===== src/rtl/fifo_wr_arbiter_if.sv =====
// ---------------------------------------------------------------------------
// fifo_wr_arbiter_if
// Bundles the producer handshake and the FIFO write-side signals that
// fifo_wr_arbiter sits between.
//   req_valid  [NREQ]        producer i has a beat to write
//   req_data   [NREQ*WIDTH]  producer i's beat on [i*WIDTH +: WIDTH]
//   req_ready  [NREQ]        producer i's beat is accepted this cycle
//   fifo_full                FIFO full flag
//   fifo_wr_en               FIFO write enable
//   fifo_wdata [WIDTH]       FIFO write data
// Modports:
//   master - the surrounding system (producers plus FIFO status)
//   slave  - the arbiter
// ---------------------------------------------------------------------------
interface fifo_wr_arbiter_if #(
  parameter int NREQ  = 4,
  parameter int WIDTH = 8
);
  logic [NREQ-1:0]       req_valid;
  logic [NREQ*WIDTH-1:0] req_data;
  logic [NREQ-1:0]       req_ready;
  logic                  fifo_full;
  logic                  fifo_wr_en;
  logic [WIDTH-1:0]      fifo_wdata;

  modport master (
    output req_valid, req_data, fifo_full,
    input  req_ready, fifo_wr_en, fifo_wdata
  );

  modport slave (
    input  req_valid, req_data, fifo_full,
    output req_ready, fifo_wr_en, fifo_wdata
  );
endinterface


===== src/rtl/fifo_wr_arbiter.sv =====
// ---------------------------------------------------------------------------
// fifo_wr_arbiter
// Round-robin arbiter letting NREQ producers share one synchronous FIFO
// write port. A grant lasts for up to BURST beats; the granted producer's
// data is forwarded straight to the FIFO and fifo_full back-pressures it.
// Ports:
//   clk          system clock, rising edge
//   rstn         asynchronous active-low reset
//   bus          fifo_wr_arbiter_if.slave (producer handshake + FIFO write)
//   grant_valid  a producer currently holds the grant
//   grant_id     current (or most recent) granted producer
// ---------------------------------------------------------------------------
module fifo_wr_arbiter #(
  parameter int NREQ  = 4,
  parameter int WIDTH = 8,
  parameter int BURST = 4
) (
  input  logic                    clk,
  input  logic                    rstn,
  fifo_wr_arbiter_if.slave        bus,
  output logic                    grant_valid,
  output logic [$clog2(NREQ)-1:0] grant_id
);
  localparam int IDW = $clog2(NREQ);
  localparam int CW  = $clog2(BURST) + 1;

  typedef enum logic {IDLE, GRANT} state_t;

  state_t         state_q, state_d;
  logic [IDW-1:0] gid_q, gid_d;
  logic [CW-1:0]  cnt_q, cnt_d;
  logic [IDW-1:0] pick, idx;
  logic           found;
  logic           any_valid, xfer, last_beat, rel;

  // Round-robin search starting one past the current holder. NREQ is a
  // power of two, so the IDW-bit add wraps naturally; k == NREQ lands back
  // on the holder, which therefore has the lowest priority.
  always_comb begin
    pick  = gid_q;
    idx   = gid_q;
    found = 1'b0;
    for (int k = 1; k <= NREQ; k++) begin
      idx = gid_q + IDW'(k);
      if (!found && bus.req_valid[idx]) begin
        pick  = idx;
        found = 1'b1;
      end
    end
  end

  assign grant_valid = (state_q == GRANT);
  assign grant_id    = gid_q;

  // Ready depends only on grant and full, so a stalled FIFO never releases
  // the holder and a producer may assert valid in response to ready.
  always_comb begin
    bus.req_ready = '0;
    if (grant_valid && !bus.fifo_full) bus.req_ready[gid_q] = 1'b1;
  end

  assign bus.fifo_wr_en = bus.req_valid[gid_q] & bus.req_ready[gid_q];

  always_comb begin
    bus.fifo_wdata = '0;
    for (int i = 0; i < NREQ; i++) begin
      if (gid_q == IDW'(i)) bus.fifo_wdata = bus.req_data[i*WIDTH +: WIDTH];
    end
  end

  assign any_valid = |bus.req_valid;
  assign xfer      = bus.fifo_wr_en;
  assign last_beat = (cnt_q == CW'(BURST - 1));
  // Release on valid drop or on the final beat of a burst; the new pick is
  // taken in the same cycle so handovers cost no bubble.
  assign rel       = !bus.req_valid[gid_q] || (xfer && last_beat);

  always_comb begin
    state_d = state_q;
    gid_d   = gid_q;
    cnt_d   = cnt_q;
    case (state_q)
      IDLE: begin
        if (any_valid) begin
          state_d = GRANT;
          gid_d   = pick;
          cnt_d   = '0;
        end
      end
      GRANT: begin
        if (rel) begin
          if (any_valid) begin
            gid_d = pick;
            cnt_d = '0;
          end else begin
            state_d = IDLE;
          end
        end else if (xfer) begin
          cnt_d = cnt_q + CW'(1);
        end
      end
      default: state_d = IDLE;
    endcase
  end

  // grant_id resets to NREQ-1 so that producer 0 is searched first.
  always_ff @(posedge clk or negedge rstn) begin
    if (!rstn) begin
      state_q <= IDLE;
      gid_q   <= IDW'(NREQ - 1);
      cnt_q   <= '0;
    end else begin
      state_q <= state_d;
      gid_q   <= gid_d;
      cnt_q   <= cnt_d;
    end
  end
endmodule


===== src/flat_wrapper.sv =====
// flat-port wrapper written by rule: the top's interface ports become plain ports
module fifo_wr_arbiter_flat 
#(
  parameter int NREQ  = 4,
  parameter int WIDTH = 8,
  parameter int BURST = 4
)
  (clk, rstn, grant_valid, grant_id, bus_req_valid, bus_req_data, bus_fifo_full, bus_req_ready, bus_fifo_wr_en, bus_fifo_wdata);
  fifo_wr_arbiter_if #(.NREQ(NREQ), .WIDTH(WIDTH)) bus_i ();
  input  logic clk;
  input  logic rstn;
  output logic grant_valid;
  output logic [$clog2(NREQ)-1:0] grant_id;
  input wire logic [$bits(bus_i.req_valid)-1:0] bus_req_valid;
  input wire logic [$bits(bus_i.req_data)-1:0] bus_req_data;
  input wire logic [$bits(bus_i.fifo_full)-1:0] bus_fifo_full;
  output wire logic [$bits(bus_i.req_ready)-1:0] bus_req_ready;
  output wire logic [$bits(bus_i.fifo_wr_en)-1:0] bus_fifo_wr_en;
  output wire logic [$bits(bus_i.fifo_wdata)-1:0] bus_fifo_wdata;
  assign bus_i.req_valid = bus_req_valid;
  assign bus_i.req_data = bus_req_data;
  assign bus_i.fifo_full = bus_fifo_full;
  assign bus_req_ready = bus_i.req_ready;
  assign bus_fifo_wr_en = bus_i.fifo_wr_en;
  assign bus_fifo_wdata = bus_i.fifo_wdata;
  fifo_wr_arbiter #(.NREQ(NREQ), .WIDTH(WIDTH), .BURST(BURST)) u_core (.clk(clk), .rstn(rstn), .bus(bus_i), .grant_valid(grant_valid), .grant_id(grant_id));
endmodule

===== config.mk =====
export PLATFORM = asap7
export DESIGN_NAME = fifo_wr_arbiter_flat
export DESIGN_NICKNAME = d
export VERILOG_FILES = /design/src/rtl/fifo_wr_arbiter_if.sv /design/src/rtl/fifo_wr_arbiter.sv /design/src/flat_wrapper.sv
export SDC_FILE = /design/constraint.sdc
export NUM_CORES = 1
export LEC_CHECK = 0
export BUFFER_PORTS_ARGS = -buffer_cell BUFx4_ASAP7_75t_R
export CORE_MARGIN = 3
export CORE_UTILIZATION = 46
export CORNER = TC
export DETAILED_ROUTE_END_ITERATION = 16
export PLACE_DENSITY_LB_ADDON = 0.05
export SLEW_MARGIN = 5
export SYNTH_ARGS = -nofsm -noshare
export SYNTH_HDL_FRONTEND = slang
export SYNTH_SLANG_ARGS = --single-unit

===== constraint.sdc =====
# times in ps, capacitances in fF
create_clock -name clk -period 280 [get_ports clk]
set_input_delay 56 -clock clk [delete_from_list [all_inputs] [get_ports clk]]
set_output_delay 56 -clock clk [all_outputs]
set_load 1 [all_outputs]

==> results.json, run 1 <==
{
  "setup_viol": 11,
  "cts_tree": "built",
  "fin_skew_ps": 1.518,
  "fin_tns_setup_ps": -283.7,
  "ys_warn_count": 1,
  "cp-start-kind": "register",
  "clockRootBuffer": "BUFx2",
  "grt_busiest_layer": "M2",
  "max_freq_mhz": 3196,
  "die_y_um": 11.18,
  "fp.coreArea_um2": 24.93,
  "antenna_cells": 0,
  "endpoint_kind": "primary output",
  "antenna_left": 0,
  "synthArstFlopShare_pct": 100.0,
  "final_cell_mix": "BUFx4 (45), AO21x1 (20), AND2x2 (15)",
  "portBuffers": 54,
  "hp-class": "primary input to async pin",
  "synth_seq_area_share_pct": 18.40,
  "ios": 55,
  "p_leak_uw": 0.01946,
  "rsz0062_at_grt": "true",
  "grt_use_m3_pct": 7.205,
  "synth_area_leaders": "DFFASRHQNx1 (18%), AO21x1 (14%), AND2x2 (13%)",
  "peakVddDrop_mv": 10.32,
  "drive_gt1_share_pct": 67.03,
  "drc": 0,
  "synth.top_cell.area_share_pct": 18.40,
  "grt.m2_usage_pct": 8.742,
  "start_util_pct": 49.59,
  "clock-sinks": 6,
  "clk_pin_slew_ps": 12,
  "dp.final_hpwl_um": 391.8,
  "synth_area_um2": 12.36,
  "postLayoutCellArea_um2": 20.83,
  "post_dp_cell_area_um2": 19.38,
  "syn_to_final_growth_pct": 68.51,
  "clk-insertion-delay-late_ps": 36,
  "synth-seq-cells": 6,
  "syn-instance-count": 117,
  "violations": "negative setup slack",
  "gp_congestion": 0.4976,
  "power.density_nw_per_um2": 21870,
  "dr.pass1.iters": 3,
  "row_count": 18,
  "die_w_um": 11.18,
  "critPathMaxFanout": 6,
  "gr-total-overflow": 0,
  "whs_ps": 16.68,
  "cts_hold_repair.buffers": 0,
  "reg2reg_depth": 8,
  "grt_max_degree": 18,
  "wl_um": 479,
  "slew_violations": 0,
  "grtUsagem4_pct": 2.184,
  "syn_avg_cell_area_um2": 0.1057,
  "worst-setup-path-type": "register to primary output",
  "dp.cells": 212,
  "vias": 1400,
  "drv_cap": 0,
  "status": "finished with violations",
  "clock_path_buffers": 2,
  "grt.total_usage_pct": 4.279,
  "hold_viol": 0,
  "fin_cells": 221,
  "h-tree-depth": 1,
  "worstPathArrival_ps": 257,
  "die-area_um2": 125.1,
  "wl_per_cell_um": 2.167,
  "ys_types": 25,
  "viasPerCell": 6.335,
  "fin_ws_ps": -32.88,
  "fin_crit_ps": 312.9,
  "grt_pass1_vias": 1314,
  "tightest_slew_ps": 63.38,
  "synth_top_cell_by_area": "DFFASRHQNx1",
  "finalNetCount": 226,
  "ys.flop_type": "DFFASRHQNx1",
  "grt_pass1_wl_um": 677,
  "p_total_uw": 455.6,
  "final_common_cell": "BUFx4",
  "numCtsBuffers": 3,
  "slew_headroom_pct": 80.19,
  "drt-initial-drc-count": 26,
  "fin_crit_sh_pct": 111.7,
  "crit_required_ps": 224
}
## state kept, by name (all words and copies together) (netlist names)
name	count
u_core.grant_id	2
u_core.cnt_q	3
u_core.grant_valid	1
## critical path, stage by stage, from the launching register on
cell         delay [ps]
DFFASRHQNx1          82
BUFx3                35
AND2x4               21
AO21x1               21
AO21x2               26
AND2x4               19
BUFx6f               16
## cells in the mapped netlist, drive strengths merged, types with 2 or more instances
| master | count |
|---|---|
| AO21 | 21 |
| AND2 | 18 |
| OA21 | 14 |
| OR2 | 11 |
| INV | 9 |
| BUF | 8 |
| DFFASRHQN | 6 |
| AND3 | 4 |
| OA211 | 4 |
| NAND2 | 3 |
| OR3 | 3 |
| OR4 | 3 |
| AOI21 | 2 |
| NOR2 | 2 |
| OAI22 | 2 |
## area by class of cell
| cell class | count | area, um2 |
|---|---|---|
| Multi-Input combinational cell | 93 | 9.215 |
| Timing Repair Buffer | 68 | 7.392 |
| Fill cell | 129 | 4.097 |
| Sequential cell | 6 | 2.274 |
| Tap cell | 36 | 1.050 |
| Inverter | 9 | 0.4228 |
| Tie cell | 6 | 0.2624 |
| Clock buffer | 3 | 0.2187 |
## path summary, 6_finish.rpt
check | start | end | slack, ps
max | u_core.grant_id[1]$_DFFE_PN1P_ | bus_fifo_wr_en | -33
min | rstn | u_core.cnt_q[1]$_DFFE_PN0P_ | 17
max reg2reg | u_core.grant_id[1]$_DFFE_PN1P_ | u_core.cnt_q[2]$_DFFE_PN0P_ | 1
min reg2reg | u_core.cnt_q[1]$_DFFE_PN0P_ | u_core.cnt_q[1]$_DFFE_PN0P_ | 60
max in group asynchronous | rstn | u_core.grant_id[1]$_DFFE_PN1P_ | 240
min in group clk | u_core.cnt_q[1]$_DFFE_PN0P_ | u_core.cnt_q[1]$_DFFE_PN0P_ | 60
## stage by stage
step           util, %  worst slack (ps)
2_1_floorplan        -             8.736
3_3_place_gp     77.72             6.239
3_5_place_dp     77.72             4.036
4_1_cts          80.00            -28.72
5_1_grt          83.57            -39.29
6_report         83.57            -32.88
## where the power goes
group | internal (uW) | switching (uW)
Clock | 10.8 | 8.48
Sequential | 33.0 | 10.6
Combinational | 247 | 146
Total | 291 | 165
## kinds of logic (layout without fill, tap and decap cells)
kind of cell,Yosys count,after routing,share of synthesized area [%]
and+or+nand+nor,44,44,31.96
AOI/OAI and AO/OA,48,48,39.86
buffers and inverters,17,80,8.137
DFF,6,6,18.40
xor gates and xnor gates,1,1,1.297
other,1,6,0.3538
## repair_timing
item	4_1_cts	5_1_grt
setup buffers	2	2
endpoints found under the setup margin	9	12
gates resized for setup	7	21
cloned	0	3
pin swaps	3	10
## routing by layer
metal	wire [um]	vias to the layer above
M7	0	-
M6	0	0
M5	54	0
M4	60	32
M3	198	117
M2	167	713
M1	-	538
(Power assumes the default switching activity.)
==> run 2, diff against run 1 <==
Settings changed: CORE_UTILIZATION 46 to 45.
==> results.json, run 2 (synthesized netlist as in run 1, its figures left out) <==
{
  "status": "finished with violations",
  "violations": "negative setup slack",
  "dr.pass1.iters": 2,
  "antenna_left": 0,
  "final_common_cell": "BUFx4",
  "antenna_cells": 0,
  "grt_max_degree": 17,
  "fin_ws_ps": -23.98,
  "regArea_um2": 2.274,
  "clk-insertion-delay-late_ps": 36,
  "multi_input_area_um2": 9.331,
  "pre_cts_ws_ps": 2.396,
  "wl_um": 435,
  "hold_viol": 0,
  "tightest_slew_ps": 47.96,
  "fill_cells": 147,
  "slew_headroom_pct": 85.01,
  "drc": 0,
  "slew_violations": 0,
  "postLayoutCellArea_um2": 20.34,
  "fin_cells": 217,
  "fin_crit_ps": 304.0,
  "clock-sinks": 6,
  "viasPerCell": 5.959,
  "ios": 55,
  "worst-setup-path-type": "register to primary output",
  "critPathMaxFanout": 6,
  "wl_per_cell_um": 2.005,
  "fin_skew_ps": 1.756,
  "row_count": 18,
  "drive_gt1_share_pct": 66.30,
  "worstPathArrival_ps": 248,
  "numCtsBuffers": 3,
  "crit_required_ps": 224,
  "grt_pass1_wl_um": 632,
  "clk_pin_slew_ps": 13,
  "max_freq_mhz": 3290,
  "h-tree-depth": 1,
  "drt-initial-drc-count": 26,
  "clock_path_buffers": 2,
  "die_y_um": 11.24,
  "p_leak_uw": 0.01873,
  "fin_tns_setup_ps": -206.3,
  "syn_to_final_growth_pct": 64.50,
  "die-area_um2": 126.4,
  "final_cell_mix": "BUFx4 (49), AO21x1 (20), OA21x2 (14)",
  "fp.coreArea_um2": 25.19,
  "die_w_um": 11.24,
  "portBuffers": 54,
  "largest_reg_flops": 3,
  "peakVddDrop_mv": 10.51,
  "dp.final_hpwl_um": 388.3,
  "dp.cells": 212,
  "cp-start-kind": "register",
  "gp_congestion": 0.4850,
  "power.density_nw_per_um2": 21000,
  "drv_cap": 0,
  "post_dp_cell_area_um2": 19.38,
  "gr-total-overflow": 0,
  "grt.total_usage_pct": 4.040,
  "rsz0062_at_grt": "true",
  "start_util_pct": 49.08,
  "grt_pass1_vias": 1232,
  "largest-register": "u_core.cnt_q",
  "fin_crit_sh_pct": 108.6,
  "cts_tree": "built",
  "endpoint_kind": "primary output",
  "setup_viol": 9,
  "hp-class": "primary input to async pin",
  "whs_ps": 17.08,
  "clockRootBuffer": "BUFx2",
  "finalNetCount": 222,
  "vias": 1293
}
-- run 2: cell types whose count changed in the layout (fill, tap and decap cells not counted) --
cell / before / now
BUFx4: 45 / 49
BUFx6f: 14 / 8
BUFx3: 7 / 6
AND2x2: 15 / 13
AND2x4: 3 / 5
INVx2: 2 / 1
BUFx2: 5 / 4
INVx3: 0 / 1
-- run 2: worst max-delay path, cell delays in order (launching register included) --
cell and delay [ps]:
DFFASRHQNx1 60, BUFx3 30, OR2x2 24, OA211x2 34, AO21x2 28, AND2x4 19, BUFx6f 16
-- run 2: final timing paths --
check,startpoint,endpoint,slack (ps),depth (start not counted)
max,u_core.grant_id[1]$_DFFE_PN1P_,bus_fifo_wr_en,-24,6
min,rstn,u_core.cnt_q[2]$_DFFE_PN0P_,17,1
max reg2reg,u_core.grant_id[1]$_DFFE_PN1P_,u_core.cnt_q[2]$_DFFE_PN0P_,12,8
min reg2reg,u_core.cnt_q[1]$_DFFE_PN0P_,u_core.cnt_q[1]$_DFFE_PN0P_,61,1
max in group asynchronous,rstn,u_core.grant_id[1]$_DFFE_PN1P_,239,1
min in group clk,u_core.cnt_q[1]$_DFFE_PN0P_,u_core.cnt_q[1]$_DFFE_PN0P_,61,1
-- run 2: area by class of cell --
| class | instances | area share (%) |
|---|---|---|
| tie | 6 | 1.290 |
| sequential | 6 | 11.18 |
| inverter | 9 | 2.151 |
| timing repair buffer | 64 | 33.26 |
| tap | 36 | 5.161 |
| multi-input combinational | 93 | 45.88 |
| clock buffer | 3 | 1.075 |
-- run 2: what timing repair did --
item,in CTS,in global routing
pin swaps,2,3
gates resized for setup,15,3
setup buffers,1,0
hold buffers,0,0
endpoints found under the setup margin,10,9
gates cloned,1,0
-- run 2: per-layer routing --
layer / GRT usage [%] / wire length (um)
M2: 6.065 / 119
M3: 6.957 / 180
M4: 3.065 / 67
M5: 4.250 / 68
M6: 0 / 0
M7: 0 / 0
-- run 2: power breakdown --
part           leakage, uW  switching [uW]  total (uW)  internal (uW)
clock             0.000205            9.09        20.0           10.9
sequential         0.00101            6.62        39.6           32.9
combinational       0.0175             140         368            228
total               0.0187             156         427            272
-- run 2: stage by stage --
step	total power, uW	utilization [%]
floorplan	264.4	-
global placement	377.4	76.91
detailed placement	381.8	76.91
CTS	427.3	80.03
global route	444.8	80.73
finish	427.1	80.73
==> run 3, diff against run 2 <==
Settings changed: SETUP_SLACK_MARGIN from default to 20.0.
==> results.json, run 3 (synthesized netlist as in run 1, its figures left out) <==
{
  "status": "finished with violations",
  "violations": "negative setup slack",
  "die_w_um": 11.24,
  "drt-initial-drc-count": 36,
  "row_count": 18,
  "final_common_cell": "BUFx4",
  "syn_to_final_growth_pct": 72.76,
  "largest_reg_flops": 3,
  "wl_um": 484,
  "antenna_cells": 0,
  "critPathTopFamily": "flip-flops",
  "drv_cap": 0,
  "dr.pass1.iters": 4,
  "crit_chain": "BUFx3 -> AND2x2 -> AO21x1 -> OR2x2 -> OA21x2 -> BUFx6f",
  "dp.final_hpwl_um": 401,
  "gr-total-overflow": 0,
  "wl_m2_um": 145,
  "hold_viol": 0,
  "drive_gt1_share_pct": 67.91,
  "cts_tree": "built",
  "tightest_slew_ps": 56.51,
  "slew_headroom_pct": 82.34,
  "viasPerCell": 6.260,
  "m4WireLength_um": 75,
  "gp_congestion": 0.4787,
  "grt_pass1_vias": 1328,
  "drc": 0,
  "fin_crit_ps": 310.9,
  "die_y_um": 11.24,
  "start_util_pct": 49.08,
  "worst-setup-path-type": "register to primary output",
  "p_leak_uw": 0.02021,
  "rsz0062_at_grt": "true",
  "worstPathArrival_ps": 255,
  "antenna_left": 0,
  "ios": 55,
  "r2r-end": "u_core.cnt_q[2]$_DFFE_PN0P_",
  "reg2reg_slack_ps": -5,
  "cts_hold_repair.buffers": 0,
  "final_cell_mix": "BUFx4 (41), AO21x1 (20), OA21x2 (14)",
  "clock_path_buffers": 2,
  "critical-path-max-stage-delay_ps": 78,
  "critPathMaxFanout": 8,
  "fin_skew_ps": 2.291,
  "cp-start-kind": "register",
  "post_dp_cell_area_um2": 19.55,
  "critPathBufInv": 2,
  "power.density_nw_per_um2": 22260,
  "largest-register": "u_core.cnt_q",
  "reg2reg_depth": 9,
  "wl_per_cell_um": 2.170,
  "slew_violations": 0,
  "grt.total_usage_pct": 4.320,
  "crit_required_ps": 224,
  "numCtsBuffers": 3,
  "vias": 1396,
  "fin_ws_ps": -30.89,
  "setup_viol": 11,
  "clk_pin_slew_ps": 14,
  "hp-class": "primary input to async pin",
  "r2r-start": "u_core.grant_id[1]$_DFFE_PN1P_",
  "clk-insertion-delay-late_ps": 37,
  "fin_crit_sh_pct": 111.0,
  "clockRootBuffer": "BUFx2",
  "max_freq_mhz": 3217,
  "clock-sinks": 6,
  "critPathSlowestCell": "DFFASRHQNx1",
  "postLayoutCellArea_um2": 21.36,
  "die-area_um2": 126.4,
  "finalNetCount": 228,
  "m3_length_um": 199,
  "grt_max_degree": 16,
  "utilization_pct": 84.78,
  "peakVddDrop_mv": 10.49,
  "portBuffers": 54,
  "fp.coreArea_um2": 25.19,
  "endpoint_kind": "primary output",
  "h-tree-depth": 1,
  "grt_pass1_wl_um": 685
}
run 3: cell count changes in the layout (fill, tap and decap cells not counted), sizes merged:
cell / delta
BUF: +6
run 3: power breakdown:
part	internal [uW]	total (uW)	switching, uW
clock network	10.9	20.7	9.85
registers	33.0	43.2	10.2
logic	259	412	153
run 3: per-layer routing:
metal  track usage [%]  vias up  share of wire (%)
M1                   -      542                  -
M2               7.359      714                 30
M3               7.512      109                 41
M4               2.905       31                 15
M5               3.799        0                 13
M6                   0        0                  0
M7                   0        -                  0
run 3: per-stage QoR:
step | setup slack [ps] | cells | power [uW] | hold WS [ps] | setup TNS [ps]
after floorplan | 20.08 | 122 | 268.2 | 29.33 | 0
after global placement | 9.829 | 214 | 383.7 | 56.71 | 0
after detailed placement | 4.637 | 214 | 389.6 | 56.98 | 0
after CTS | -29.94 | 221 | 456.9 | 16.35 | -241.2
after global routing | -37.03 | 223 | 493.6 | 13.95 | -346.5
final | -30.89 | 223 | 475.5 | 15.16 | -273.4
run 3: cell type report:
type	count	area (um2)
Multi-Input combinational cell	93	9.506
Timing Repair Buffer	70	7.625
Fill cell	120	3.835
Sequential cell	6	2.274
Tap cell	36	1.050
Inverter	9	0.4228
Tie cell	6	0.2624
Clock buffer	3	0.2187
run 3: how the worst max path moves through the flow:
| stage | cells after the start | slack, ps | startpoint | end |
|---|---|---|---|---|
| floorplan | 5 | 20 | u_core.grant_id[1]$_DFFE_PN1P_ | bus_fifo_wdata[0] |
| global placement | 6 | 10 | u_core.grant_id[1]$_DFFE_PN1P_ | bus_fifo_wdata[4] |
| detailed placement | 6 | 5 | u_core.grant_id[1]$_DFFE_PN1P_ | bus_fifo_wdata[6] |
| CTS | 6 | -30 | u_core.grant_id[1]$_DFFE_PN1P_ | bus_fifo_wdata[3] |
| global route | 6 | -37 | u_core.grant_id[1]$_DFFE_PN1P_ | bus_fifo_wdata[3] |
| finish | 6 | -31 | u_core.grant_id[1]$_DFFE_PN1P_ | bus_fifo_wdata[3] |
run 3: worst register-to-register path, stage by stage, from the launching register on:
cell and delay, ps:
DFFASRHQNx1 78, BUFx3 32, AND2x4 18, AO21x1 22
AO21x2 27, BUFx3 20, BUFx6f 19, NAND2x2 17
NAND2x1 10, OA211x2 35
run 3: what timing repair did:
item                       4_1_cts  5_1_grt
setup buffers                    3        2
setup endpoints to repair       13       18
gates cloned                     1        0
hold endpoints to repair         0        0
pin swaps                       13        5
gates resized for setup         25       11
